===== config.mk =====
export PLATFORM = asap7
export DESIGN_NAME = serial_word_loader_flat
export DESIGN_NICKNAME = d
export VERILOG_FILES = /design/src/rtl/serial_word_loader_if.sv /design/src/rtl/serial_word_loader.sv /design/src/flat_wrapper.sv
export SDC_FILE = /design/constraint.sdc
export NUM_CORES = 1
export LEC_CHECK = 0
export BUFFER_PORTS_ARGS = -buffer_cell BUFx2_ASAP7_75t_R
export CAP_MARGIN = 20
export CORE_ASPECT_RATIO = 1.25
export CORE_MARGIN = 1
export CORE_UTILIZATION = 55
export CORNER = WC
export CTS_CLUSTER_DIAMETER = 5
export CTS_CLUSTER_SIZE = 30
export DETAILED_ROUTE_END_ITERATION = 7
export GPL_ROUTABILITY_DRIVEN = 0
export PLACE_DENSITY = 0.82
export SLEW_MARGIN = 20
export SYNTH_ARGS = -nofsm -noshare
export SYNTH_HDL_FRONTEND = slang
export SYNTH_SLANG_ARGS = --single-unit
export TNS_END_PERCENT = 100

===== constraint.sdc =====
# times in ps, capacitances in fF
create_clock -name clk -period 480 [get_ports clk]
set_input_delay 24 -clock clk [delete_from_list [all_inputs] [get_ports clk]]
set_output_delay 24 -clock clk [all_outputs]
set_load 0.5 [all_outputs]

===== src/rtl/serial_word_loader_if.sv =====
// Serial bit-stream and completed-word bundle for serial_word_loader.
// The master drives the serial side; the slave (the loader) drives word/strobes.
interface serial_word_loader_if #(
    parameter int unsigned N = 8
);
    logic         sin;
    logic         bit_valid;
    logic         sof;
    logic [N-1:0] word;
    logic         load;
    logic         busy;
    logic         parity_err;

    modport master (
        output sin, bit_valid, sof,
        input  word, load, busy, parity_err
    );

    modport slave (
        input  sin, bit_valid, sof,
        output word, load, busy, parity_err
    );
endinterface


===== src/rtl/serial_word_loader.sv =====
// MSB-first serial-to-parallel word assembler with sof resync and a one-cycle load strobe.
// Define SERIAL_LOADER_PARITY_EN to append an even-parity bit to every frame.
module serial_word_loader #(
    parameter int unsigned N = 8
) (
    input logic                clk,
    input logic                rst,
    serial_word_loader_if.slave bus
);
    localparam int unsigned CW = $clog2(N + 1);

`ifdef SERIAL_LOADER_PARITY_EN
    typedef enum logic [1:0] {StIdle, StData, StParity} state_e;
`else
    typedef enum logic [1:0] {StIdle, StData} state_e;
`endif

    state_e          state_q, state_d;
    logic [N-1:0]    sr_q, sr_d;
    logic [CW-1:0]   cnt_q, cnt_d;
    logic [N-1:0]    word_q, word_d;
    logic            load_q, load_d;
`ifdef SERIAL_LOADER_PARITY_EN
    logic            perr_q, perr_d;
`endif
    logic [N-1:0]    shifted;

    assign shifted = {sr_q[N-2:0], bus.sin};

    always_ff @(posedge clk or negedge rst) begin
        if (!rst) begin
            state_q <= StIdle;
        end else begin
            state_q <= state_d;
        end
    end

    always_ff @(posedge clk or negedge rst) begin
        if (!rst) begin
            sr_q   <= '0;
            cnt_q  <= '0;
            word_q <= '0;
            load_q <= 1'b0;
`ifdef SERIAL_LOADER_PARITY_EN
            perr_q <= 1'b0;
`endif
        end else begin
            sr_q   <= sr_d;
            cnt_q  <= cnt_d;
            word_q <= word_d;
            load_q <= load_d;
`ifdef SERIAL_LOADER_PARITY_EN
            perr_q <= perr_d;
`endif
        end
    end

    always_comb begin
        state_d = state_q;
        sr_d    = sr_q;
        cnt_d   = cnt_q;
        word_d  = word_q;
        load_d  = 1'b0;
`ifdef SERIAL_LOADER_PARITY_EN
        perr_d  = 1'b0;
`endif
        if (bus.bit_valid) begin
            if (bus.sof) begin
                // sof always starts a fresh frame, discarding any partial one
                sr_d    = shifted;
                cnt_d   = CW'(1);
                state_d = StData;
            end else begin
                case (state_q)
                    StData: begin
                        sr_d  = shifted;
                        cnt_d = cnt_q + CW'(1);
                        if (cnt_q == CW'(N - 1)) begin
`ifdef SERIAL_LOADER_PARITY_EN
                            state_d = StParity;
`else
                            word_d  = shifted;
                            load_d  = 1'b1;
                            state_d = StIdle;
`endif
                        end
                    end
`ifdef SERIAL_LOADER_PARITY_EN
                    StParity: begin
                        if (bus.sin == ^sr_q) begin
                            word_d = sr_q;
                            load_d = 1'b1;
                        end else begin
                            perr_d = 1'b1;
                        end
                        state_d = StIdle;
                    end
`endif
                    default: ;
                endcase
            end
        end
    end

    always_comb begin
        bus.busy = (state_q != StIdle);
        bus.word = word_q;
        bus.load = load_q;
`ifdef SERIAL_LOADER_PARITY_EN
        bus.parity_err = perr_q;
`else
        bus.parity_err = 1'b0;
`endif
    end
endmodule

===== src/flat_wrapper.sv =====
// flat-port wrapper written by rule: the top's interface ports become plain ports
module serial_word_loader_flat 
#(
    parameter int unsigned N = 8
)
  (clk, rst, bus_sin, bus_bit_valid, bus_sof, bus_word, bus_load, bus_busy, bus_parity_err);
  serial_word_loader_if #(.N(N)) bus_i ();
  input logic clk;
  input logic rst;
  input wire logic [$bits(bus_i.sin)-1:0] bus_sin;
  input wire logic [$bits(bus_i.bit_valid)-1:0] bus_bit_valid;
  input wire logic [$bits(bus_i.sof)-1:0] bus_sof;
  output wire logic [$bits(bus_i.word)-1:0] bus_word;
  output wire logic [$bits(bus_i.load)-1:0] bus_load;
  output wire logic [$bits(bus_i.busy)-1:0] bus_busy;
  output wire logic [$bits(bus_i.parity_err)-1:0] bus_parity_err;
  assign bus_i.sin = bus_sin;
  assign bus_i.bit_valid = bus_bit_valid;
  assign bus_i.sof = bus_sof;
  assign bus_word = bus_i.word;
  assign bus_load = bus_i.load;
  assign bus_busy = bus_i.busy;
  assign bus_parity_err = bus_i.parity_err;
  serial_word_loader #(.N(N)) u_core (.clk(clk), .rst(rst), .bus(bus_i));
endmodule

# After elaboration in Yosys (flattened, before gate mapping)
# Cells that the tools add are included.
dict set report word_totals {
  regBits 22
  in_bits 5
  output_inout_bits 11
  wordCells 26
}
dict set report op_classes {
  addsub 1
  n_eq_ne 2
  muxes 11
  bitwise_logic 1
  n_reduce_logical 6
}
# operator count
set ops {}
lappend ops {{$mux W7} 2}
lappend ops {{$mux W4} 2}
lappend ops {{$mux W2} 3}
lappend ops {{$reduce_bool A2 Y1} 3}
lappend ops {{$add A4 B1 Y4 const B} 1}
lappend ops {{$eq A4 B3 Y1 const B} 1}
lappend ops {{$mux W1} 4}
lappend ops {{$reduce_and A4 Y1} 1}
lappend ops {{$reduce_and A3 Y1} 1}
lappend ops {{$eq A2 B1 Y1 const B} 1}
lappend ops {{$reduce_and A2 Y1} 1}
lappend ops {{$not A1 Y1} 1}

# Longest topological paths before layout
# Gate-level depths: netlist (run 1).
dict set report depth {
  ltp_word 5
  depth_mapped 5
  ltp_nobuf 4
}

# Worst setup path before layout (run 1)
# OpenSTA, ideal clock, no wires.
dict set report synth_timing {
  kind {flip-flop to flip-flop}
  from {reg u_core.state_q[0]}
  to {reg u_core.word_q[0] (netlist: u_core.bus.word[0])}
  setup_ps 33.9
  arrival_ps 325.1
  required_ps 446.1
  slack_ps 121.0
  path_stages_with_launch 6
  n_path_buf 1
  synth_period_minus_slack_ps 359.0
  cell_sequence {DFFASRHQNx1 OR4x1 OR4x1 BUFx6f INVx5 AO21x2}
}
dict set report synth_via {
  elab_chain_cells 2
}
# element line
set synth_lines {}
lappend synth_lines {{from (decl)} serial_word_loader.sv:18} ;# state_e state_q, state_d;
lappend synth_lines {{from (signal assigned)} serial_word_loader.sv:32} ;# state_q <= StIdle;
lappend synth_lines {{from (signal assigned)} serial_word_loader.sv:34} ;# state_q <= state_d;
lappend synth_lines {{$eq A2 B1 Y1} serial_word_loader.sv:74} ;# case (state_q)
lappend synth_lines {{$reduce_and A4 Y1 (no line)} -}
lappend synth_lines {{to (signal assigned)} serial_word_loader.sv:50} ;# word_q <= word_d;
lappend synth_lines {{to (decl)} serial_word_loader.sv:21} ;# logic [N-1:0] word_q, word_d;
# Every way passes these cells.
# A chain may end at the register's enable or synchronous reset.

# Final worst setup path (run 1)
# Same ends and word-level chain as after synthesis.

==> summary.md, run 1 <==
| Metric | Value |
|---|---|
| Outcome | `complete, no violations` |
| Pwr dens | `7045 nW/um^2` |
| Reg2Reg Depth | `4` |
| Syn Area/Cell | `0.1539 sq um` |
| # port buffers | `14` |
| Initial Utilization | `0.5793` |
| Data arrival, critical path | `452 ps` |
| H-tree depth | `1` |
| Routed len/inst | `1.226 um` |
| R2R setup slack | `72 ps` |
| RSZ-0062 raised after global routing | `no` |
| Post-route DRC | `0` |
| Crit start category | `flip-flop` |
| Post-CTS Resized | `0` |
| Routed vias/inst | `5.286` |
| Num CTS Buffers | `3` |
| Period minus WS final | `408.1 ps` |
| Clk sink count | `21` |
| Peak VDD IR | `3.406 mV` |
| Skew-Pair Late Insertion Delay | `69 ps` |
| Syn-to-layout area delta | `24.63%` |
| Register area share after synthesis | `0.5747` |
| Dpl cell area | `16.62 sq um` |
| Synth Cell Area | `13.85 sq um` |
| Final Max Slew Viols | `0` |
| Largest net degree at the start of global routing | `22` |
| F_max | `2.451 GHz` |
| Total Wirelength | `206 um` |
| Share of layout cells above drive strength 1 | `0.3203` |
| N_diodes | `0` |
| Crit end category | `flip-flop` |
| Synth cell types | `18` |
| Period utilization | `0.8501` |
| Final nets | `134` |
| Post-DP HPWL | `165 um` |
| Die width | `6.488 um` |
| CP required | `524 ps` |
| Die H | `7.610 um` |
| Crit path max fanout | `10` |
| Remaining Overflow, GRT | `0` |
| Clk_skew | `7.094 ps` |
| Slew @ Worst Pin | `140.0 ps` |
| Via count | `888` |
| DR pass1 iterations | `2` |
| Max Cap Viol | `0` |
| Fillers | `126` |
| Row Count | `20` |
| Synth Register Bits | `21` |
| Die ar. | `49.37 sq um` |
| Syn Inst Count | `90` |
| Kind of critical path | `flip-flop to flip-flop` |
| Count of final setup violators | `0` |
| Clk slew on worst S/H paths | `55 ps` |
| Clk root buf | `BUFx2` |
| Post-DRT Antenna Nets | `0` |
| Static Leak | `0.1589 uW` |
| Worst hold path type | `primary input to asynchronous set/reset pin` |
| Relative slew slack | `0.5626` |
| Ys Warns | `1` |
| Violation count after the first detailed-route iteration | `14` |
| Hold-fix buffer count after cts | `3` |
| Design Area, Final | `17.26 sq um` |
| Core area | `23.91 sq um` |
| Vias in the first global route | `825` |
| CTS tree | `built` |
| Final TNS setup | `0 ps` |
| First-pass GRT wire length | `362 um` |
| Total I/O pin count | `16` |
| Final Hold Fails | `0` |
| Max clock buf depth | `2` |
| Post-CTS Repair Setup Buffers | `0` |
| Tot GR Track Use | `0.05617` |
-- state kept, by name, indices dropped and copies added (netlist names) --
name / flops
u_core.cnt_q: 4
u_core.sr_q: 7
u_core.bus.word: 8
u_core.bus.load: 1
u_core.state_q: 1
-- cell usage after synthesis --
| master | count | share of area |
|---|---|---|
| AND2x2 | 15 | 0.095 |
| AND3x1 | 3 | 0.019 |
| AO21x1 | 5 | 0.032 |
| AO21x2 | 1 | 0.0074 |
| AO221x1 | 1 | 0.011 |
| AOI21x1 | 14 | 0.12 |
| BUFx2 | 2 | 0.011 |
| BUFx6f | 1 | 0.011 |
| DFFASRHQNx1 | 21 | 0.57 |
| INVx1 | 15 | 0.047 |
| INVx5 | 1 | 0.0074 |
| NAND2x1 | 1 | 0.0063 |
| NOR2x1 | 2 | 0.013 |
| OA21x2 | 3 | 0.022 |
| OR3x1 | 1 | 0.0063 |
| OR4x1 | 2 | 0.015 |
| TIEHIx1 | 1 | 0.0032 |
| TIELOx1 | 1 | 0.0032 |
-- cells by family (layout without fill, tap and decap cells) --
kind of cell    after synthesis  after routing  share of synthesized area
compound gates               24             24                     0.1895
simple gates                 24             24                     0.1537
flops                        21             21                     0.5747
buf+inv                      19             37                    0.07579
other cells                   2             22                   0.006316
-- critical path: stages, from the launching register on --
cell and delay, ps:
DFFASRHQNx1 124, OR4x1 72, OR4x1 106, INVx5 41
AO21x2 40
-- cell usage in the layout (no fill, tap or decap), types with 2 or more instances in the layout --
cell / instances
AND2x2: 15
AND3x1: 3
AO21x1: 5
AOI21x1: 14
BUFx2: 20
DFFASRHQNx1: 21
INVx1: 15
NOR2x1: 2
OA21x2: 3
OR4x1: 2
TIEHIx1: 21
-- cell type report --
cell class	count	area [sq um]	share of cell area
clock buffer	4	0.4228	0.02449
timing repair buffer	17	1.239	0.07179
tap	40	1.166	0.06757
multi-input combinational	48	4.753	0.2753
inverter	16	0.7582	0.04392
tie	22	0.9623	0.05574
sequential	21	7.961	0.4611
-- path summary, 6_finish.rpt --
kind                                      end         startpoint
max                        u_core.bus.word[0]  u_core.state_q[0]
min                        u_core.bus.word[3]                rst
max reg2reg                u_core.bus.word[0]  u_core.state_q[0]
min reg2reg                u_core.bus.word[5]     u_core.sr_q[4]
max in group asynchronous     u_core.cnt_q[0]                rst
min in group clk               u_core.sr_q[0]            bus_sin
-- power breakdown --
group | internal [uW] | total [uW] | switching, uW
registers | 53.2 | 61.7 | 8.43
clock network | 11.9 | 23.8 | 11.9
logic | 20.6 | 36.1 | 15.4
-- through the flow --
stage / total power [uW] / hold WS (ps) / util / setup slack [ps] / cells
after global routing: 126.2 / 3.838 / 0.7220 / 59.79 / 168
after CTS: 122.2 / 8.437 / 0.7220 / 71.61 / 168
final: 121.6 / 7.256 / 0.7220 / 71.94 / 168
after floorplan: 87.84 / -4.248 / - / 121.0 / 110
after detailed placement: 99.05 / 52.69 / 0.6951 / 80.66 / 161
after global placement: 98.32 / 51.87 / 0.6951 / 88.06 / 161
-- routing by layer --
| layer | part of all wire | wire length (um) | vias up | GRT usage |
|---|---|---|---|---|
| M6 | 0 | 0 | 0 | 0 |
| M1 | - | - | 336 | - |
| M4 | 0.13 | 26 | 9 | 0.02549 |
| M7 | 0 | 0 | - | 0 |
| M2 | 0.35 | 73 | 492 | 0.1284 |
| M5 | 0.029 | 6 | 0 | 0.02222 |
| M3 | 0.48 | 99 | 51 | 0.1034 |
(Power assumes the default switching activity.)
==> run 2, diff against run 1 <==
==> constraint.sdc (replaced) <==
# times in ps, capacitances in fF
create_clock -name clk -period 480 [get_ports clk]
set_input_delay 120 -clock clk [delete_from_list [all_inputs] [get_ports clk]]
set_output_delay 120 -clock clk [all_outputs]
set_load 0.5 [all_outputs]
==> run 2 against run 1 <==
  * Global-route usage is 0.26 points higher
  * Sequential share of layout area is 0.95 points higher
  * Critical endpoint unchanged
  * Largest cell class unchanged
  * Power is 4.8% lower
  * Worst setup slack worse by 2.9 ps
==> summary.md, run 2 (synthesis results as in run 1) <==
| Metric | Value |
|---|---|
| Post-DP HPWL | `165.9 um` |
| Post-route DRC | `0` |
| CTS tree | `built` |
| Share of layout cells above drive strength 1 | `0.3040` |
| Die width | `6.488 um` |
| P_sw | `35.40 uW` |
| Fin worst setup slack | `69.06 ps` |
| F_max | `2.433 GHz` |
| Data arrival, critical path | `454 ps` |
| Clk slew on worst S/H paths | `53 ps` |
| Slew @ Worst Pin | `140.2 ps` |
| Total Wirelength | `212 um` |
| Relative slew slack | `0.5619` |
| First-pass GRT wire length | `371 um` |
| Violation count after the first detailed-route iteration | `13` |
| # port buffers | `14` |
| Clk root buf | `BUFx2` |
| Post-CTS Resized | `0` |
| Placed Instances | `161` |
| Tot GR Track Use | `0.05875` |
| Most used routing layer in global routing | `M2` |
| Clk sink count | `21` |
| Non-filler instance count after layout | `165` |
| Switching part of the total | `0.3058` |
| N_diodes | `0` |
| Core area | `23.91 sq um` |
| Static Leak | `0.1528 uW` |
| Syn-to-layout area delta | `22.11%` |
| Reg2Reg Depth | `4` |
| Clock share of power | `0.158` |
| Die H | `7.610 um` |
| H-tree depth | `1` |
| DR WL M4 | `28 um` |
| Post-layout power | `115.8 uW` |
| Total I/O pin count | `16` |
| Routed vias/inst | `5.333` |
| Wl on M2 | `68 um` |
| Vias in the first global route | `837` |
| Clk_skew | `6.290 ps` |
| Final nets | `131` |
| Final Max Slew Viols | `0` |
| Design Area, Final | `16.91 sq um` |
| Sequential group share of total power | `0.533` |
| RSZ-0062 raised after global routing | `no` |
| Most frequent cells in the layout | `21 x DFFASRHQNx1, 21 x TIEHIx1, 18 x BUFx2` |
| M4 usage | `0.02464` |
| DP Worst Slack | `78.35 ps` |
| Num CTS Buffers | `3` |
| DR pass1 iterations | `2` |
| Post-CTS Repair Setup Buffers | `0` |
| Peak VDD IR | `3.005 mV` |
| Final TNS setup | `0 ps` |
| Crit path max fanout | `10` |
| Period minus WS final | `410.9 ps` |
| Power share of the combinational group | `0.310` |
| Remaining Overflow, GRT | `0` |
| Kind of critical path | `flip-flop to flip-flop` |
| Outcome | `complete, no violations` |
| Worst hold path type | `primary input to asynchronous set/reset pin` |
| CP required | `523 ps` |
| Via count | `880` |
| Pwr dens | `6846 nW/um^2` |
| Row Count | `20` |
| Count of final setup violators | `0` |
| Hold-fix buffer count after cts | `0` |
| Dpl cell area | `16.62 sq um` |
| Max clock buf depth | `2` |
| Largest net degree at the start of global routing | `22` |
| Routed len/inst | `1.285 um` |
| Crit start category | `flip-flop` |
| M3 wire length | `108 um` |
| Max Cap Viol | `0` |
| Die ar. | `49.37 sq um` |
| Period utilization | `0.8561` |
| Skew-Pair Late Insertion Delay | `69 ps` |
| Final Hold Fails | `0` |
| Crit end category | `flip-flop` |
| M3 Track Usage GR | `0.1143` |
| Max reg flops | `8` |
| Initial Utilization | `0.5793` |
| Internal Power | `80.22 uW` |
| Post-DRT Antenna Nets | `0` |
| M2 Track Usage GR | `0.1268` |
run 2: cell count changes in the layout (fill, tap and decap cells not counted), sizes merged:
| cell | change |
|---|---|
| BUF | -3 |
run 2: worst max-delay path: stages (launching register included):
cell and delay, ps:
DFFASRHQNx1 125, OR4x1 72, OR4x1 106, INVx5 41, AO21x2 40
run 2: layer usage:
metal | share of wire | vias to the layer above
M6 | 0 | 0
M5 | 0.033 | 0
M1 | - | 330
M4 | 0.13 | 9
M3 | 0.51 | 64
M7 | 0 | -
M2 | 0.32 | 477
run 2: through the flow:
step	hold slack, ps	utilization
global route	56.44	0.7073
finish	60.22	0.7073
detailed placement	91.12	0.6951
floorplan	85.05	-
global placement	89.97	0.6951
CTS	61.14	0.7073
run 2: worst paths after layout:
kind / from / end / slack, ps
min reg2reg: u_core.sr_q[3] / u_core.bus.word[4] / 86
min: rst / u_core.bus.word[4] / 60
max in group asynchronous: rst / u_core.sr_q[3] / 384
max reg2reg: u_core.state_q[0] / u_core.bus.word[0] / 69
max: u_core.state_q[0] / u_core.bus.word[0] / 69
min in group clk: bus_sin / u_core.sr_q[0] / 80
run 2: power by group through the flow:
stage / combinational, uW / sequential [uW] / clock (uW)
floorplan: 26.4 / 61.4 / 0
global placement: 35.6 / 62.8 / 0
detailed placement: 36.1 / 63.1 / 0
CTS: 36.2 / 61.8 / 18.4
finish: 35.9 / 61.7 / 18.2
global route: 38.3 / 62.6 / 19.9
run 2: layout make-up:
type                            count  area [sq um]
Inverter                           16        0.7582
Tap cell                           40         1.166
Tie cell                           22        0.9623
Sequential cell                    21         7.961
Multi-Input combinational cell     48         4.753
Timing Repair Buffer               14         1.021
Clock buffer                        4        0.2916
Fill cell                         136         6.998
==> run 3, diff against run 2 <==
--- a/config.mk
+++ b/config.mk
@@ -9,13 +9,13 @@
 export CAP_MARGIN = 20
 export CORE_ASPECT_RATIO = 1.25
 export CORE_MARGIN = 1
-export CORE_UTILIZATION = 55
+export CORE_UTILIZATION = 59
 export CORNER = WC
 export CTS_CLUSTER_DIAMETER = 5
 export CTS_CLUSTER_SIZE = 30
 export DETAILED_ROUTE_END_ITERATION = 7
 export GPL_ROUTABILITY_DRIVEN = 0
-export PLACE_DENSITY = 0.82
+export PLACE_DENSITY_LB_ADDON = 0.3
 export SLEW_MARGIN = 20
 export SYNTH_ARGS = -nofsm -noshare
 export SYNTH_HDL_FRONTEND = slang
==> constraint.sdc (replaced) <==
# times in ps, capacitances in fF
create_clock -name clk -period 520 [get_ports clk]
set_input_delay 130 -clock clk [delete_from_list [all_inputs] [get_ports clk]]
set_output_delay 130 -clock clk [all_outputs]
set_load 0.5 [all_outputs]
==> run 3 against run 2 <==
  * Worst setup slack improved by 37 ps
  * Largest cell class unchanged
  * Non-clock buffer count unchanged
  * Via count decreased by 1.7%
  * Die area decreased by 4.9%
  * Wire length decreased by 0.47%
  * Global-route usage about the same
  * Combinational power decreased by 7.8%
  * Fmax decreased by 0.70%
  * Power decreased by 7.9%
  * First-iteration DRC count increased by 7.7%
  * Sequential power decreased by 7.8%
  * Clock power decreased by 9%
==> summary.md, run 3 (synthesis results as in run 1) <==
| Metric | Value |
|---|---|
| Die H | `7.416 um` |
| Row Count | `19` |
| Non-filler instance count after layout | `163` |
| Total I/O pin count | `16` |
| Pwr dens | `6329 nW/um^2` |
| Crit path max fanout | `10` |
| Final Hold Fails | `0` |
| Worst hold path type | `primary input to asynchronous set/reset pin` |
| Worst r2r dst | `u_core.bus.word[0]` |
| Remaining Overflow, GRT | `0` |
| R2R setup slack | `106 ps` |
| Reg2Reg Depth | `4` |
| Max Cap Viol | `0` |
| Dpl cell area | `16.56 sq um` |
| Sequential Area | `7.961 sq um` |
| CP required | `562 ps` |
| First-pass GRT wire length | `357 um` |
| Clk root buf | `BUFx2` |
| WHS | `69.21 ps` |
| RSZ-0062 raised after global routing | `no` |
| Power share of the combinational group | `0.310` |
| Switching part of the total | `0.3044` |
| H-tree depth | `1` |
| Max reg flops | `8` |
| Peak VDD IR | `2.711 mV` |
| Clk_skew | `6.039 ps` |
| Post-CTS Resized | `0` |
| Violation count after the first detailed-route iteration | `14` |
| Crit start category | `flip-flop` |
| DR pass1 iterations | `2` |
| Data arrival, critical path | `456 ps` |
| Initial Utilization | `0.6329` |
| Internal Power | `74.05 uW` |
| DP Worst Slack | `108.3 ps` |
| Placed Instances | `159` |
| Outcome | `complete, no violations` |
| Largest net degree at the start of global routing | `22` |
| Final TNS setup | `0 ps` |
| Post-CTS Repair Setup Buffers | `0` |
| Final nets | `131` |
| Num CTS Buffers | `3` |
| Die ar. | `46.97 sq um` |
| Design Area, Final | `16.85 sq um` |
| Post-route DRC | `0` |
| Post-DRT Antenna Nets | `0` |
| Fillers | `123` |
| Post-DP HPWL | `167.1 um` |
| Routed vias/inst | `5.307` |
| Clk sink count | `21` |
| P_sw | `32.47 uW` |
| Static Leak | `0.1528 uW` |
| Kind of critical path | `flip-flop to flip-flop` |
| # port buffers | `14` |
| Via count | `865` |
| Core area | `21.88 sq um` |
| CTS tree | `built` |
| Tot GR Track Use | `0.05837` |
| Max clock buf depth | `2` |
| Crit end category | `flip-flop` |
| Most frequent cells in the layout | `21 x DFFASRHQNx1, 21 x TIEHIx1, 18 x BUFx2` |
| Sequential group share of total power | `0.534` |
| Vias in the first global route | `858` |
| Count of final setup violators | `0` |
| Clock share of power | `0.156` |
| Fin worst setup slack | `106.2 ps` |
| Share of layout cells above drive strength 1 | `0.3040` |
| F_max | `2.416 GHz` |
| Multi-input logic area | `4.753 sq um` |
| Total Wirelength | `211 um` |
| Routed len/inst | `1.294 um` |
| Relative slew slack | `0.5484` |
| Clk slew on worst S/H paths | `52 ps` |
| Period utilization | `0.7959` |
| Period minus WS final | `413.8 ps` |
| N_diodes | `0` |
| Final Max Slew Viols | `0` |
| Die width | `6.333 um` |
| Slew @ Worst Pin | `144.5 ps` |
| Skew-Pair Late Insertion Delay | `68 ps` |
| Syn-to-layout area delta | `21.68%` |
| RR Startpoint | `u_core.cnt_q[0]` |
| Hold-fix buffer count after cts | `0` |
run 3: cell counts in the layout (fill, tap and decap cells not counted):
No cell type changed its count.
run 3: how the worst max path moves through the flow:
stage                           start                  to  slack [ps]
floorplan           u_core.state_q[0]  u_core.bus.word[0]         161
global placement        bus_bit_valid  u_core.bus.word[0]         118
detailed placement      bus_bit_valid  u_core.bus.word[0]         108
CTS                   u_core.cnt_q[0]  u_core.bus.word[0]         109
global route          u_core.cnt_q[0]  u_core.bus.word[0]          98
finish                u_core.cnt_q[0]  u_core.bus.word[0]         106
run 3: metrics by stage:
step / util / power [uW]
global route: 0.7702 / 110.4
global placement: 0.7568 / 90.63
finish: 0.7702 / 106.7
floorplan: - / 81.10
detailed placement: 0.7568 / 91.48
CTS: 0.7702 / 107.1
run 3: layout make-up:
type	count	share of cell area
inverters	16	0.04498
repair buffers	14	0.06055
tie cells	22	0.05709
well taps	38	0.06574
multi-input cells	48	0.2820
clock buffers	4	0.01730
flip-flops and latches	21	0.4723
run 3: critical path, cell delays in order, from the launching register on:
cell and delay [ps]:
DFFASRHQNx1 126, OR4x1 70, OR4x1 107, INVx5 41, AO21x2 41
run 3: per-layer routing:
layer  vias to the layer above  part of all wire  GRT usage  wire, um
M1                         330                 -          -         -
M2                         484              0.39     0.1257        82
M3                          43              0.53     0.1233       112
M4                           8             0.052    0.01394        11
M5                           0             0.024    0.02199         5
M6                           0                 0          0         0
M7                           -                 0          0         0
run 3: power groups by stage:
stage | Clock (uW) | Combinational [uW] | Sequential (uW)
after global routing | 17.8 | 35.0 | 57.6
after global placement | 0 | 32.7 | 57.9
final | 16.6 | 33.1 | 56.9
after detailed placement | 0 | 33.3 | 58.2
after floorplan | 0 | 24.4 | 56.7
after CTS | 16.7 | 33.4 | 56.9
